### src/rtl/lsu_mem_port.sv
// Load/store port between the core's execute stage and a word-wide data memory.
// Sub-word stores go through a read-modify-write pass because the memory only writes whole words.
module lsu_mem_port #(
    parameter int ADDR_WIDTH = 8
) (
    input  logic                  clk,
    input  logic                  rst,
    input  logic                  req_valid,
    output logic                  req_ready,
    input  logic                  req_we,
    input  logic [1:0]            req_size,
    input  logic                  req_unsigned,
    input  logic [ADDR_WIDTH-1:0] req_addr,
    input  logic [31:0]           req_wdata,
    output logic                  rsp_valid,
    input  logic                  rsp_ready,
    output logic [31:0]           rsp_rdata,
    output logic                  rsp_err,
    output logic [ADDR_WIDTH-1:0] mem_addr,
    output logic [31:0]           mem_wdata,
    output logic                  mem_we,
    input  logic [31:0]           mem_rdata
);

    typedef enum logic [2:0] {
        IDLE,
        LOAD,
        RMW,
        STORE,
        RESP
    } state_t;

    state_t      state;
    logic [1:0]  cap_size;
    logic        cap_unsigned;
    logic [1:0]  cap_lane;
    logic [31:0] cap_wdata;

    logic        req_err;
    logic [4:0]  shamt;
    logic [31:0] shifted;
    logic [31:0] load_data;
    logic [31:0] lane_mask;
    logic [31:0] merged;

    assign req_err = (req_size == 2'd3)
                  || (req_size == 2'd1 && req_addr[0])
                  || (req_size == 2'd2 && req_addr[1:0] != 2'b00);

    assign shamt   = {cap_lane, 3'b000};
    assign shifted = mem_rdata >> shamt;

    always_comb begin
        load_data = mem_rdata;
        case (cap_size)
            2'd0:    load_data = cap_unsigned ? {24'd0, shifted[7:0]}
                                              : {{24{shifted[7]}}, shifted[7:0]};
            2'd1:    load_data = cap_unsigned ? {16'd0, shifted[15:0]}
                                              : {{16{shifted[15]}}, shifted[15:0]};
            default: load_data = mem_rdata;
        endcase
    end

    assign lane_mask = ((cap_size == 2'd0) ? 32'h0000_00ff : 32'h0000_ffff) << shamt;
    assign merged    = (mem_rdata & ~lane_mask) | ((cap_wdata << shamt) & lane_mask);

    // NOTE: reset gates these combinationally so a write in flight is suppressed in the reset cycle itself.
    assign req_ready = (state == IDLE)  && !rst;
    assign mem_we    = (state == STORE) && !rst;
    assign rsp_valid = (state == RESP);

    // NOTE: all state below uses non-blocking assignments so every register sees pre-edge values.
    always_ff @(posedge clk) begin
        if (rst) begin
            state        <= IDLE;
            cap_size     <= 2'd0;
            cap_unsigned <= 1'b0;
            cap_lane     <= 2'd0;
            cap_wdata    <= 32'd0;
            rsp_rdata    <= 32'd0;
            rsp_err      <= 1'b0;
            mem_addr     <= '0;
            mem_wdata    <= 32'd0;
        end else begin
            case (state)
                IDLE: begin
                    if (req_valid) begin
                        cap_size     <= req_size;
                        cap_unsigned <= req_unsigned;
                        cap_lane     <= req_addr[1:0];
                        cap_wdata    <= req_wdata;
                        rsp_rdata    <= 32'd0;
                        if (req_err) begin
                            rsp_err <= 1'b1;
                            state   <= RESP;
                        end else begin
                            rsp_err   <= 1'b0;
                            mem_addr  <= {req_addr[ADDR_WIDTH-1:2], 2'b00};
                            // Word stores write req_wdata directly; RMW overwrites this with the merge.
                            mem_wdata <= req_we ? req_wdata : 32'd0;
                            if (!req_we)
                                state <= LOAD;
                            else if (req_size == 2'd2)
                                state <= STORE;
                            else
                                state <= RMW;
                        end
                    end
                end
                LOAD: begin
                    rsp_rdata <= load_data;
                    mem_addr  <= '0;
                    state     <= RESP;
                end
                RMW: begin
                    mem_wdata <= merged;
                    state     <= STORE;
                end
                STORE: begin
                    mem_addr  <= '0;
                    mem_wdata <= 32'd0;
                    state     <= RESP;
                end
                RESP: begin
                    if (rsp_ready)
                        state <= IDLE;
                end
                default: state <= IDLE;
            endcase
        end
    end

endmodule

### config.mk
export PLATFORM = asap7
export DESIGN_NAME = lsu_mem_port
export DESIGN_NICKNAME = d
export VERILOG_FILES = /design/src/rtl/lsu_mem_port.sv
export SDC_FILE = /design/constraint.sdc
export NUM_CORES = 1
export LEC_CHECK = 0
export BUFFER_PORTS_ARGS = -buffer_cell BUFx2_ASAP7_75t_R
export CAP_MARGIN = 20
export CORE_UTILIZATION = 35
export CORNER = BC
export CTS_CLUSTER_SIZE = 16
export DETAILED_ROUTE_END_ITERATION = 16
export MAX_ROUTING_LAYER = M5
export SLEW_MARGIN = 20
export SYNTH_ARGS = -nofsm -noshare
export SYNTH_HDL_FRONTEND = slang
export SYNTH_SLANG_ARGS = --single-unit
### constraint.sdc
# times in ps, capacitances in fF
create_clock -name clk -period 357 [get_ports clk]
set_clock_uncertainty 10 [all_clocks]
set_input_delay 53.55 -clock clk [delete_from_list [all_inputs] [get_ports clk]]
set_output_delay 53.55 -clock clk [all_outputs]
set_load 5 [all_outputs]
==> results of run 1 <==
## flip-flops by register name, summed over array words and instances, names as in the netlist
name,flops
cap_unsigned,1
cap_lane,2
mem_wdata,32
mem_addr,6
rsp_rdata,32
cap_size,2
cap_wdata,16
state,3
rsp_err,1
## worst paths after layout
path	start	endpoint
max	cap_lane[0]$_SDFFE_PP0P_	rsp_rdata[26]$_SDFFE_PP0P_
min	mem_rdata[17]	rsp_rdata[17]$_SDFFE_PP0P_
max reg2reg	cap_lane[0]$_SDFFE_PP0P_	rsp_rdata[26]$_SDFFE_PP0P_
min reg2reg	rsp_rdata[31]$_SDFFE_PP0P_	rsp_rdata[31]$_SDFFE_PP0P_
## placed cells by master (no fill, tap or decap), types with 2 or more instances in the layout
master / n
AND2x2: 34
AND3x1: 22
AO21x1: 64
AO221x1: 23
AO222x2: 7
AO22x1: 17
AO32x1: 4
AOI211x1: 2
AOI21x1: 24
AOI22x1: 17
BUFx2: 153
BUFx3: 10
BUFx4: 9
CKINVDCx5p33: 2
DFFHQNx1: 95
INVx1: 89
INVx3: 3
NAND2x1: 34
NOR2x1: 15
NOR3x1: 8
OA211x2: 40
OA21x2: 68
OAI21x1: 9
OAI22x1: 15
OR2x2: 7
OR3x1: 2
TIELOx1: 2
## power groups by stage
stage	combinational (W)	clock [W]	sequential, W
2_1_floorplan	0.000356	0	0.000490
3_3_place_gp	0.000418	0	0.000497
3_5_place_dp	0.000418	0	0.000497
4_1_cts	0.000419	0.000268	0.000481
5_1_grt	0.000438	0.000280	0.000484
6_report	0.000420	0.000266	0.000481
## logic make-up (layout without fill, tap and decap cells)
kind of cell	after synthesis	count (layout)	synth area share (%)
other cells	1	2	0.0528
buf+inv	154	271	11.4
compound gates	292	292	40.8
flops	95	95	33.5
simple gates	127	127	14.3
## worst register-to-register path: stages, from the launching register on
cell      delay (ps)
DFFHQNx1          59
INVx3             36
AOI21x1           26
AO32x1            27
OR5x1             86
AOI21x1           25
## final cells by class
class,instances,area share [%]
multi-input combinational,419,47.9
sequential,95,29.1
timing repair buffer,164,12.8
inverter,92,4.30
tap,112,3.43
clock buffer,11,1.55
clock inverter,4,0.857
tie,2,0.0919
## metal layers
layer / up-vias / track usage, % / part of all wire, %
M7: - / - / 0
M6: 0 / - / 0
M5: 0 / 2.12 / 3.1
M4: 86 / 2.84 / 9.5
M3: 422 / 16.4 / 45
M2: 3633 / 21.6 / 42
M1: 2581 / - / -
## synth_stat cells (6+ instances only)
library cell,number
BUFx2,48
AND2x2,34
AO22x1,17
BUFx6f,6
OAI21x1,9
OR2x2,7
AOI22x1,17
NAND2x1,34
AO21x1,64
AO221x1,23
NOR2x1,15
AOI21x1,24
OA211x2,40
OAI22x1,15
DFFHQNx1,95
INVx1,89
NOR3x1,8
AO222x2,7
OA21x2,68
AND3x1,22
## stage by stage
step | cells | setup slack (ps) | util, % | hold WS (ps)
final | 899 | 77.3 | 41.1 | 10.8
after global routing | 899 | 70.6 | 41.1 | 8.49
after CTS | 899 | 79.5 | 41.1 | 9.24
after detailed placement | 884 | 87.2 | 40.1 | 36.9
after global placement | 884 | 88.9 | 40.1 | 36.4
after floorplan | 670 | 128 | - | 37.1
==> summary.md, run 1 <==
| Metric | Value |
|---|---|
| Final setup viols | `0` |
| Cell family with most CP delay | `simple AND/OR/NAND/NOR gates` |
| Site Rows | `56` |
| First-pass GRT wire length | `3360 um` |
| # fillers | `1230` |
| Post_cts resized | `0` |
| PwrDens | `12300 nW/um^2` |
| Synth top area share | `33.5%` |
| Hold WC Path Type | `input port to flop` |
| DP HPWL | `1680 um` |
| Grt total ovfl | `0` |
| R2R cell count | `5` |
| Share of cells above drive strength 1 | `43.3%` |
| Synth area leaders | `DFFHQNx1, OA21x2, AO21x1` |
| Slew Viols, Final | `0` |
| Clock sink count | `95` |
| Layout Nets | `863` |
| Ordered list of cells on the worst path | `INVx3, AOI21x1, AO32x1, OR5x1, AOI21x1` |
| Type of the worst setup path | `flop to flop` |
| Hold Buf Count CTS | `0` |
| Hold depth | `3` |
| Largest net degree at the start of global routing | `48` |
| Synthesis-to-layout area growth | `15.0%` |
| Total CTS buffers | `9` |
| Routed wire length | `roughly 2200 um` |
| Critical path launch point type | `flop` |
| Buf/Inv on CP | `1` |
| Routed wl M3 | `around 1000 um` |
| RSZ-0062 raised after global routing | `no` |
| Reg-to-reg setup timing slack | `77 ps` |
| Fmax | `3.57 GHz` |
| Htree depth | `3` |
| Max_slew headroom | `between 50% and 60%` |
| Critical path's largest stage delay | `86 ps` |
| Post-synthesis sequential area ratio | `33.5%` |
| Drt pass-1 iters | `4` |
| Post-CTS Setup Bufs | `0` |
| Number of port buffers | `153` |
| Fin area | `95.2 um^2` |
| Mapped Cells | `669` |
| Yosys warnings | `1` |
| Post-synth cell types | `37` |
| Avg WL per Cell | `approximately 2.5 um` |
| Net Sw Power | `just over 0.0004 W` |
| Final estimated routing congestion in global placement | `0.650` |
| Post-route setup TNS | `0 ps` |
| Die width | `about 17 um` |
| Post-Syn Area | `82.8 um^2` |
| Status | `finished, final reports clean` |
| Antenna Violating Nets Remaining | `0` |
| M2 WL | `932 um` |
| Antenna cells | `0` |
| VDD IR max | `roughly 3.1 mV` |
| Total power | `0.00117 W` |
| Synth Flop Type | `DFFHQNx1` |
| CP arrival | `just over 300 ps` |
| Vias in the first global route | `6106` |
| Via density | `between 7 and 8` |
| Initial DRC Count | `163` |
| Top cell by count, worst path | `AOI21x1` |
| Fraction of power spent switching nets | `35.5%` |
| Routed M4 length | `212 um` |
| Core area | `approximately 230 um^2` |
| Seq pwr share | `41.2%` |
| Comb pwr share | `approximately 36%` |
| Worst Setup End Kind | `flop` |
| Fraction of registers with async set/reset | `0%` |
| Via count | `6722` |
| Crit path time final | `approximately 280 ps` |
| Synth area leader | `DFFHQNx1` |
| Height of the die | `17.4 um` |
| Area of the multi-input gates | `45.6 um^2` |
| Max-cap viol count | `0` |
| I/O pin count | `156` |
| Initial core utilization | `35.7%` |
| Root buffer cell | `BUFx4` |
| Pint | `0.000753 W` |
| Clock power share | `22.8%` |
| Final Hold Viols | `0` |
| Avg Inst Size Synth | `0.124 um^2` |
| Deepest clock path buffer count | `2` |
| Placed cell area | `between 90 and 100 um^2` |
| CP Max Fanout | `27` |
| Crit path max-delay cell type | `OR5x1` |
| Cell leakage power | `between 50 and 60 nW` |
| Synth Register Bits | `95` |
| Full die area | `302 um^2` |
| Sequential cell area | `27.7 um^2` |
| GRT Total Usage | `11.4%` |
| Critical path depth | `5` |
| Final period util | `78.4%` |
| Clk Latency, worst-skew pair | `51 ps` |
| Worst Tran Pin Value | `149 ps` |
| Clock Pin Slew Worst Setup and Hold Paths | `around 24 ps` |
| CTS tree | `done` |
| Crit path required time | `about 390 ps` |
| DRC viols | `0` |
(Power assumes the default switching activity.)
==> inputs of run 2 (changes only) <==
--- a/config.mk
+++ b/config.mk
@@ -5,6 +5,7 @@
 export SDC_FILE = /design/constraint.sdc
 export NUM_CORES = 1
 export LEC_CHECK = 0
+export ABC_AREA = 1
 export BUFFER_PORTS_ARGS = -buffer_cell BUFx2_ASAP7_75t_R
 export CAP_MARGIN = 20
 export CORE_UTILIZATION = 35
==> constraint.sdc (replaced) <==
# times in ps, capacitances in fF
create_clock -name clk -period 280 [get_ports clk]
set_clock_uncertainty 10 [all_clocks]
set_input_delay 42 -clock clk [delete_from_list [all_inputs] [get_ports clk]]
set_output_delay 42 -clock clk [all_outputs]
set_load 5 [all_outputs]
==> run 2 against run 1 <==
- non-clock buffer count is 38 higher
- register-to-register slack worse by 75 ps
- utilization is 0.071 points lower
- die area is 15% higher
- highest routed layer unchanged
- sequential share of layout area is 2.3 points lower
- global-route usage is 0.35 points lower
- routed wire length is 8.4% higher
- synthesized cell count is 23% higher
- setup slack worse by 75 ps
- largest power group is now combinational logic
==> summary.md, run 2 <==
| Metric | Value |
|---|---|
| Status | `finished, final reports clean` |
| Most frequent cells in the layout | `BUFx2, INVx1, AOI21x1` |
| Synth Flop Type | `DFFHQNx1` |
| GRT Total Usage | `11.1%` |
| Max-cap viol count | `0` |
| Top cells by count, synth | `INVx1, AOI21x1, DFFHQNx1, OAI21x1, NAND2x1` |
| Post-route setup TNS | `0 ps` |
| Initial core utilization | `35.4%` |
| Final period util | `99.3%` |
| Cell leakage power | `64.9 nW` |
| Root buffer cell | `BUFx4` |
| Area of the multi-input gates | `54.1 um^2` |
| Full die area | `~350 um^2` |
| PwrDens | `15500 nW/um^2` |
| Top Registers | `mem_wdata x32, rsp_rdata x32, cap_wdata x24` |
| Pre-CTS WS | `about 42 ps` |
| Final setup margin | `1.95 ps` |
| Post_cts resized | `0` |
| Layout Nets | `1053` |
| Sequential cell area | `30.0 um^2` |
| Height of the die | `18.6 um` |
| Post-synthesis sequential area ratio | `31.1%` |
| Initial DRC Count | `91` |
| Number of port buffers | `between 150 and 200` |
| Largest net degree at the start of global routing | `65` |
| Synth area leaders | `DFFHQNx1, AOI21x1, OAI21x1` |
| Htree depth | `3` |
| Crit path time final | `278 ps` |
| Final estimated routing congestion in global placement | `0.666` |
| M2 WL | `~1000 um` |
| Via count | `7386` |
| Die width | `roughly 19 um` |
| Fmax | `around 3.6 GHz` |
| Final setup viols | `0` |
| Max_slew headroom | `about two fifths` |
| Synth top area share | `between 30% and 40%` |
| Synthesis-to-layout area growth | `15.8%` |
| Post-synth cell types | `29` |
| Drt pass-1 iters | `4` |
| Deepest clock path buffer count | `2` |
| Via density | `6.71` |
| Type of the worst setup path | `flop to flop` |
| CP Max Fanout | `64` |
| Most common cell after layout, fill and taps aside | `BUFx2` |
| Antenna cells | `0` |
| Avg Inst Size Synth | `0.118 um^2` |
| First-pass GRT wire length | `between 3000 and 4000 um` |
| Vias in the first global route | `6912` |
| Routed wl M3 | `1120 um` |
| Pint | `0.00102 W` |
| CTS tree | `done` |
| Critical path launch point type | `flop` |
| Routed M4 length | `between 150 and 200 um` |
| Antenna Violating Nets Remaining | `0` |
| Synth Register Bits | `103` |
| Net Sw Power | `0.000711 W` |
| R2R cell count | `7` |
| Comb pwr share | `41.5%` |
| Slew Viols, Final | `0` |
| CP arrival | `~300 ps` |
| Post-Syn Area | `96.7 um^2` |
| VDD IR max | `approximately 4.6 mV` |
| Routed wire length | `2410 um` |
| Grt total ovfl | `0` |
| Clock Pin Slew Worst Setup and Hold Paths | `26 ps` |
| DP HPWL | `1890 um` |
| Mapped Cells | `820` |
| Hold WC Path Type | `input port to flop` |
| Clk Latency, worst-skew pair | `52 ps` |
| Yosys warnings | `1` |
| Total CTS buffers | `9` |
| Fraction of power spent switching nets | `roughly 41%` |
| Hold depth | `4` |
| I/O pin count | `between 150 and 200` |
| Crit path required time | `311 ps` |
| Clock power share | `between 10% and 20%` |
| Seq pwr share | `39.6%` |
| RSZ-0062 raised after global routing | `no` |
| Count leader, synth | `INVx1` |
| DRC viols | `0` |
| Worst Tran Pin Value | `195 ps` |
| Fraction of registers with async set/reset | `0%` |
| Site Rows | `between 60 and 70` |
| Synth area leader | `DFFHQNx1` |
| Worst Setup End Kind | `flop` |
| Final Hold Viols | `0` |
| # fillers | `1451` |
| Core area | `273 um^2` |
| Avg WL per Cell | `2.19 um` |
| Clock sink count | `around 100` |
| Share of cells above drive strength 1 | `31.6%` |
| Hold Slack | `2.32 ps` |
## run 2: critical path, cell delays in order, from the launching register on
cell      delay (ps)
DFFHQNx1          54
AND3x1            24
BUFx3             23
NAND2x1           17
AOI21x1           10
BUFx6f            21
OA21x2            39
AOI21x1            9
## run 2: final timing paths
kind / from / endpoint / slack [ps]
worst max-delay path: state[0]$_SDFFE_PP0P_ / mem_wdata[28]$_SDFFE_PP0P_ / 2
worst min-delay path: req_wdata[16] / cap_wdata[16]$_SDFFE_PP0P_ / 2
worst max register to register: state[0]$_SDFFE_PP0P_ / mem_wdata[28]$_SDFFE_PP0P_ / 2
worst min register to register: cap_wdata[19]$_SDFFE_PP0P_ / cap_wdata[19]$_SDFFE_PP0P_ / 29
## run 2: cell families after synthesis
kind of cell | Yosys count | synth area share (%)
flops | 103 | 31.1
simple gates | 139 | 13.0
buf+inv | 210 | 12.9
other cells | 1 | 0.0453
compound gates | 367 | 43.0
## run 2: per-layer routing
layer	global-route usage, %	part of all wire [%]	vias to the layer above
M5	2.29	3.6	0
M1	-	-	2967
M3	16.4	46	404
M6	-	0	0
M2	20.4	42	3924
M7	-	0	-
M4	2.51	8.1	91
## run 2: final cells by class
class / count / share of cell area (%)
Tap cell: 122 / 3.18
Sequential cell: 103 / 26.8
Tie cell: 2 / 0.0782
Inverter: 149 / 6.03
Multi-Input combinational cell: 506 / 48.4
Clock buffer: 11 / 1.13
Timing Repair Buffer: 202 / 13.8
Clock inverter: 5 / 0.599
## run 2: repair_timing
action / in CTS / in global routing
hold endpoints to repair: 30 / 0
setup buffers: 0 / 0
hold buffers: 28 / 0
## run 2: through the flow
step                cells  cell area [um^2]  power, W  utilization [%]
floorplan             821              96.7   0.00131                -
global placement     1055               108   0.00141             39.5
detailed placement   1056               108   0.00142             39.5
CTS                  1100               112   0.00174             41.0
global route         1100               112   0.00179             41.0
finish               1100               112   0.00173             41.0
## run 2: power by group through the flow
stage	combinational [W]	sequential (W)	clock [W]
floorplan	0.000603	0.000703	0
global placement	0.000705	0.000710	0
detailed placement	0.000709	0.000710	0
CTS	0.000719	0.000687	0.000333
global route	0.000750	0.000690	0.000347
finish	0.000719	0.000687	0.000327
==> inputs of run 3 (changes only) <==
--- a/config.mk
+++ b/config.mk
@@ -8,11 +8,12 @@
 export ABC_AREA = 1
 export BUFFER_PORTS_ARGS = -buffer_cell BUFx2_ASAP7_75t_R
 export CAP_MARGIN = 20
-export CORE_UTILIZATION = 35
+export CORE_UTILIZATION = 56
 export CORNER = BC
 export CTS_CLUSTER_SIZE = 16
 export DETAILED_ROUTE_END_ITERATION = 16
 export MAX_ROUTING_LAYER = M5
+export PLACE_DENSITY = 0.82
 export SLEW_MARGIN = 20
 export SYNTH_ARGS = -nofsm -noshare
 export SYNTH_HDL_FRONTEND = slang
==> run 3 against run 2 <==
- combinational power fell by 0.7%
- clock power is 18% higher
- final cell count is 2.4% lower
- critical path type is now flop to output pin
==> summary.md, run 3 (synthesized netlist as in run 2, its figures left out) <==
| Metric | Value |
|---|---|
| Status | `finished, final reports clean` |
| CP arrival | `203 ps` |
| Initial core utilization | `57.1%` |
| Fmax | `around 3.9 GHz` |
| Crit path required time | `around 230 ps` |
| Non-filler instance count after layout | `1074` |
| Site Rows | `48` |
| Crit path time final | `255 ps` |
| Clock sink count | `slightly above 100` |
| Share of cells above drive strength 1 | `31.6%` |
| Seq pwr share | `between 30% and 40%` |
| Cell leakage power | `approximately 65 nW` |
| Antenna cells | `0` |
| Sequential cell area | `30.0 um^2` |
| Clk Latency, worst-skew pair | `around 50 ps` |
| Ordered list of cells on the worst path | `AND3x1, BUFx3, AND2x2, BUFx2` |
| VDD IR max | `4.45 mV` |
| RSZ-0062 raised after global routing | `no` |
| Crit path max-delay cell type | `DFFHQNx1` |
| Total CTS buffers | `9` |
| Via density | `6.89` |
| Critical path's largest stage delay | `57 ps` |
| PwrDens | `16000 nW/um^2` |
| Type of the worst setup path | `flop to output pin` |
| Vias in the first global route | `just under 7000` |
| Root buffer cell | `BUFx4` |
| Height of the die | `15.1 um` |
| Final Hold Viols | `0` |
| Number of port buffers | `153` |
| Htree depth | `3` |
| Clock Pin Slew Worst Setup and Hold Paths | `between 20 and 25 ps` |
| Hold Slack | `4.07 ps` |
| Final estimated routing congestion in global placement | `approximately 0.64` |
| Max_slew headroom | `a little under a third` |
| DRC viols | `0` |
| CTS tree | `done` |
| Post-CTS Setup Bufs | `0` |
| Deepest clock path buffer count | `2` |
| Die width | `15.1 um` |
| Critical path launch point type | `flop` |
| Synthesis-to-layout area growth | `15.4%` |
| DP HPWL | `1670 um` |
| Full die area | `229 um^2` |
| Max-cap viol count | `0` |
| CP Max Fanout | `8` |
| Most frequent cells in the layout | `BUFx2, INVx1, AOI21x1` |
| Largest net degree at the start of global routing | `49` |
| Slew Viols, Final | `0` |
| Worst Setup End Kind | `output pin` |
| Final setup viols | `0` |
| # fillers | `900` |
| Avg WL per Cell | `roughly 2 um` |
| Pint | `0.00109 W` |
| I/O pin count | `156` |
| Area of the multi-input gates | `54.1 um^2` |
| Reg2Reg Launch Point | `cap_lane[0]$_SDFFE_PP0P_` |
| Crit path launch | `state[0]$_SDFFE_PP0P_` |
| Drt pass-1 iters | `3` |
| Post-route setup TNS | `0 ps` |
| Routed wire length | `2140 um` |
| Final setup margin | `25.4 ps` |
| Comb pwr share | `39.9%` |
| Core area | `169 um^2` |
| Final period util | `90.9%` |
| Via count | `roughly 7400` |
| Placed cells | `between 1000 and 1500` |
| Pre-CTS WS | `25.6 ps` |
| Worst Tran Pin Value | `219 ps` |
| Layout Nets | `1053` |
| Initial DRC Count | `approximately 140` |
| Net Sw Power | `0.000698 W` |
| Hold WC Path Type | `input port to flop` |
| First-pass GRT wire length | `~3400 um` |
| Clock power share | `between 20 and 25%` |
| Antenna Violating Nets Remaining | `0` |
| GRT Total Usage | `between 15 and 20%` |
| Grt total ovfl | `0` |
| Most common cell after layout, fill and taps aside | `BUFx2` |
| Fraction of power spent switching nets | `39.0%` |
| Top Registers | `mem_wdata x32, rsp_rdata x32, cap_wdata x24` |
| Hold wc startpoint | `req_wdata[19]` |
## run 3: cell types whose count changed in the layout (fill, tap and decap cells not counted), sizes merged
| cell | delta |
|---|---|
| BUF | +3 |
| CKINVDC | -1 |
| INV | -2 |
## run 3: power groups by stage
stage                     clock network (W)  registers (W)  logic [W]
after CTS                          0.000386       0.000689   0.000711
final                              0.000385       0.000690   0.000714
after floorplan                           0       0.000703   0.000603
after global placement                    0       0.000711   0.000692
after global routing               0.000400       0.000693   0.000743
after detailed placement                  0       0.000712   0.000701
## run 3: routing by layer
metal / track usage [%] / wire length (um)
M5: 3.07 / 69
M2: 27.9 / 808
M4: 3.88 / 278
M6: - / 0
M3: 21.7 / 986
M7: - / 0
## run 3: layout make-up
cell class | instances | share of cell area [%]
tie | 2 | 0.0784
sequential | 103 | 26.9
multi-input combinational | 506 | 48.5
tap | 96 | 2.51
clock inverter | 2 | 0.170
clock buffer | 14 | 1.80
timing repair buffer | 202 | 13.9
inverter | 149 | 6.05
## run 3: what timing repair did
action                    in CTS  in global routing
hold buffers                  27                  0
hold endpoints to repair      29                  0
gates resized for setup        0                  0
## run 3: worst paths after layout
check	endpoint	slack, ps	cells past startpoint
max	req_ready	25	4
min	cap_wdata[19]$_SDFFE_PP0P_	4	4
max reg2reg	mem_wdata[3]$_SDFFE_PP0P_	26	6
min reg2reg	cap_wdata[20]$_SDFFE_PP0P_	29	1
## run 3: metrics by stage
step	area, um^2	utilization (%)	power (W)
2_1_floorplan	96.7	-	0.00131
3_3_place_gp	107	63.3	0.00140
3_5_place_dp	107	63.4	0.00141
4_1_cts	112	65.9	0.00179
5_1_grt	112	65.9	0.00184
6_report	112	65.9	0.00179
## run 3: worst max-delay path, delay by kind of cell (launching register included)
family        cells  cell delay, ps
flops             1              57
simple gates      2              50
buf+inv           2              44
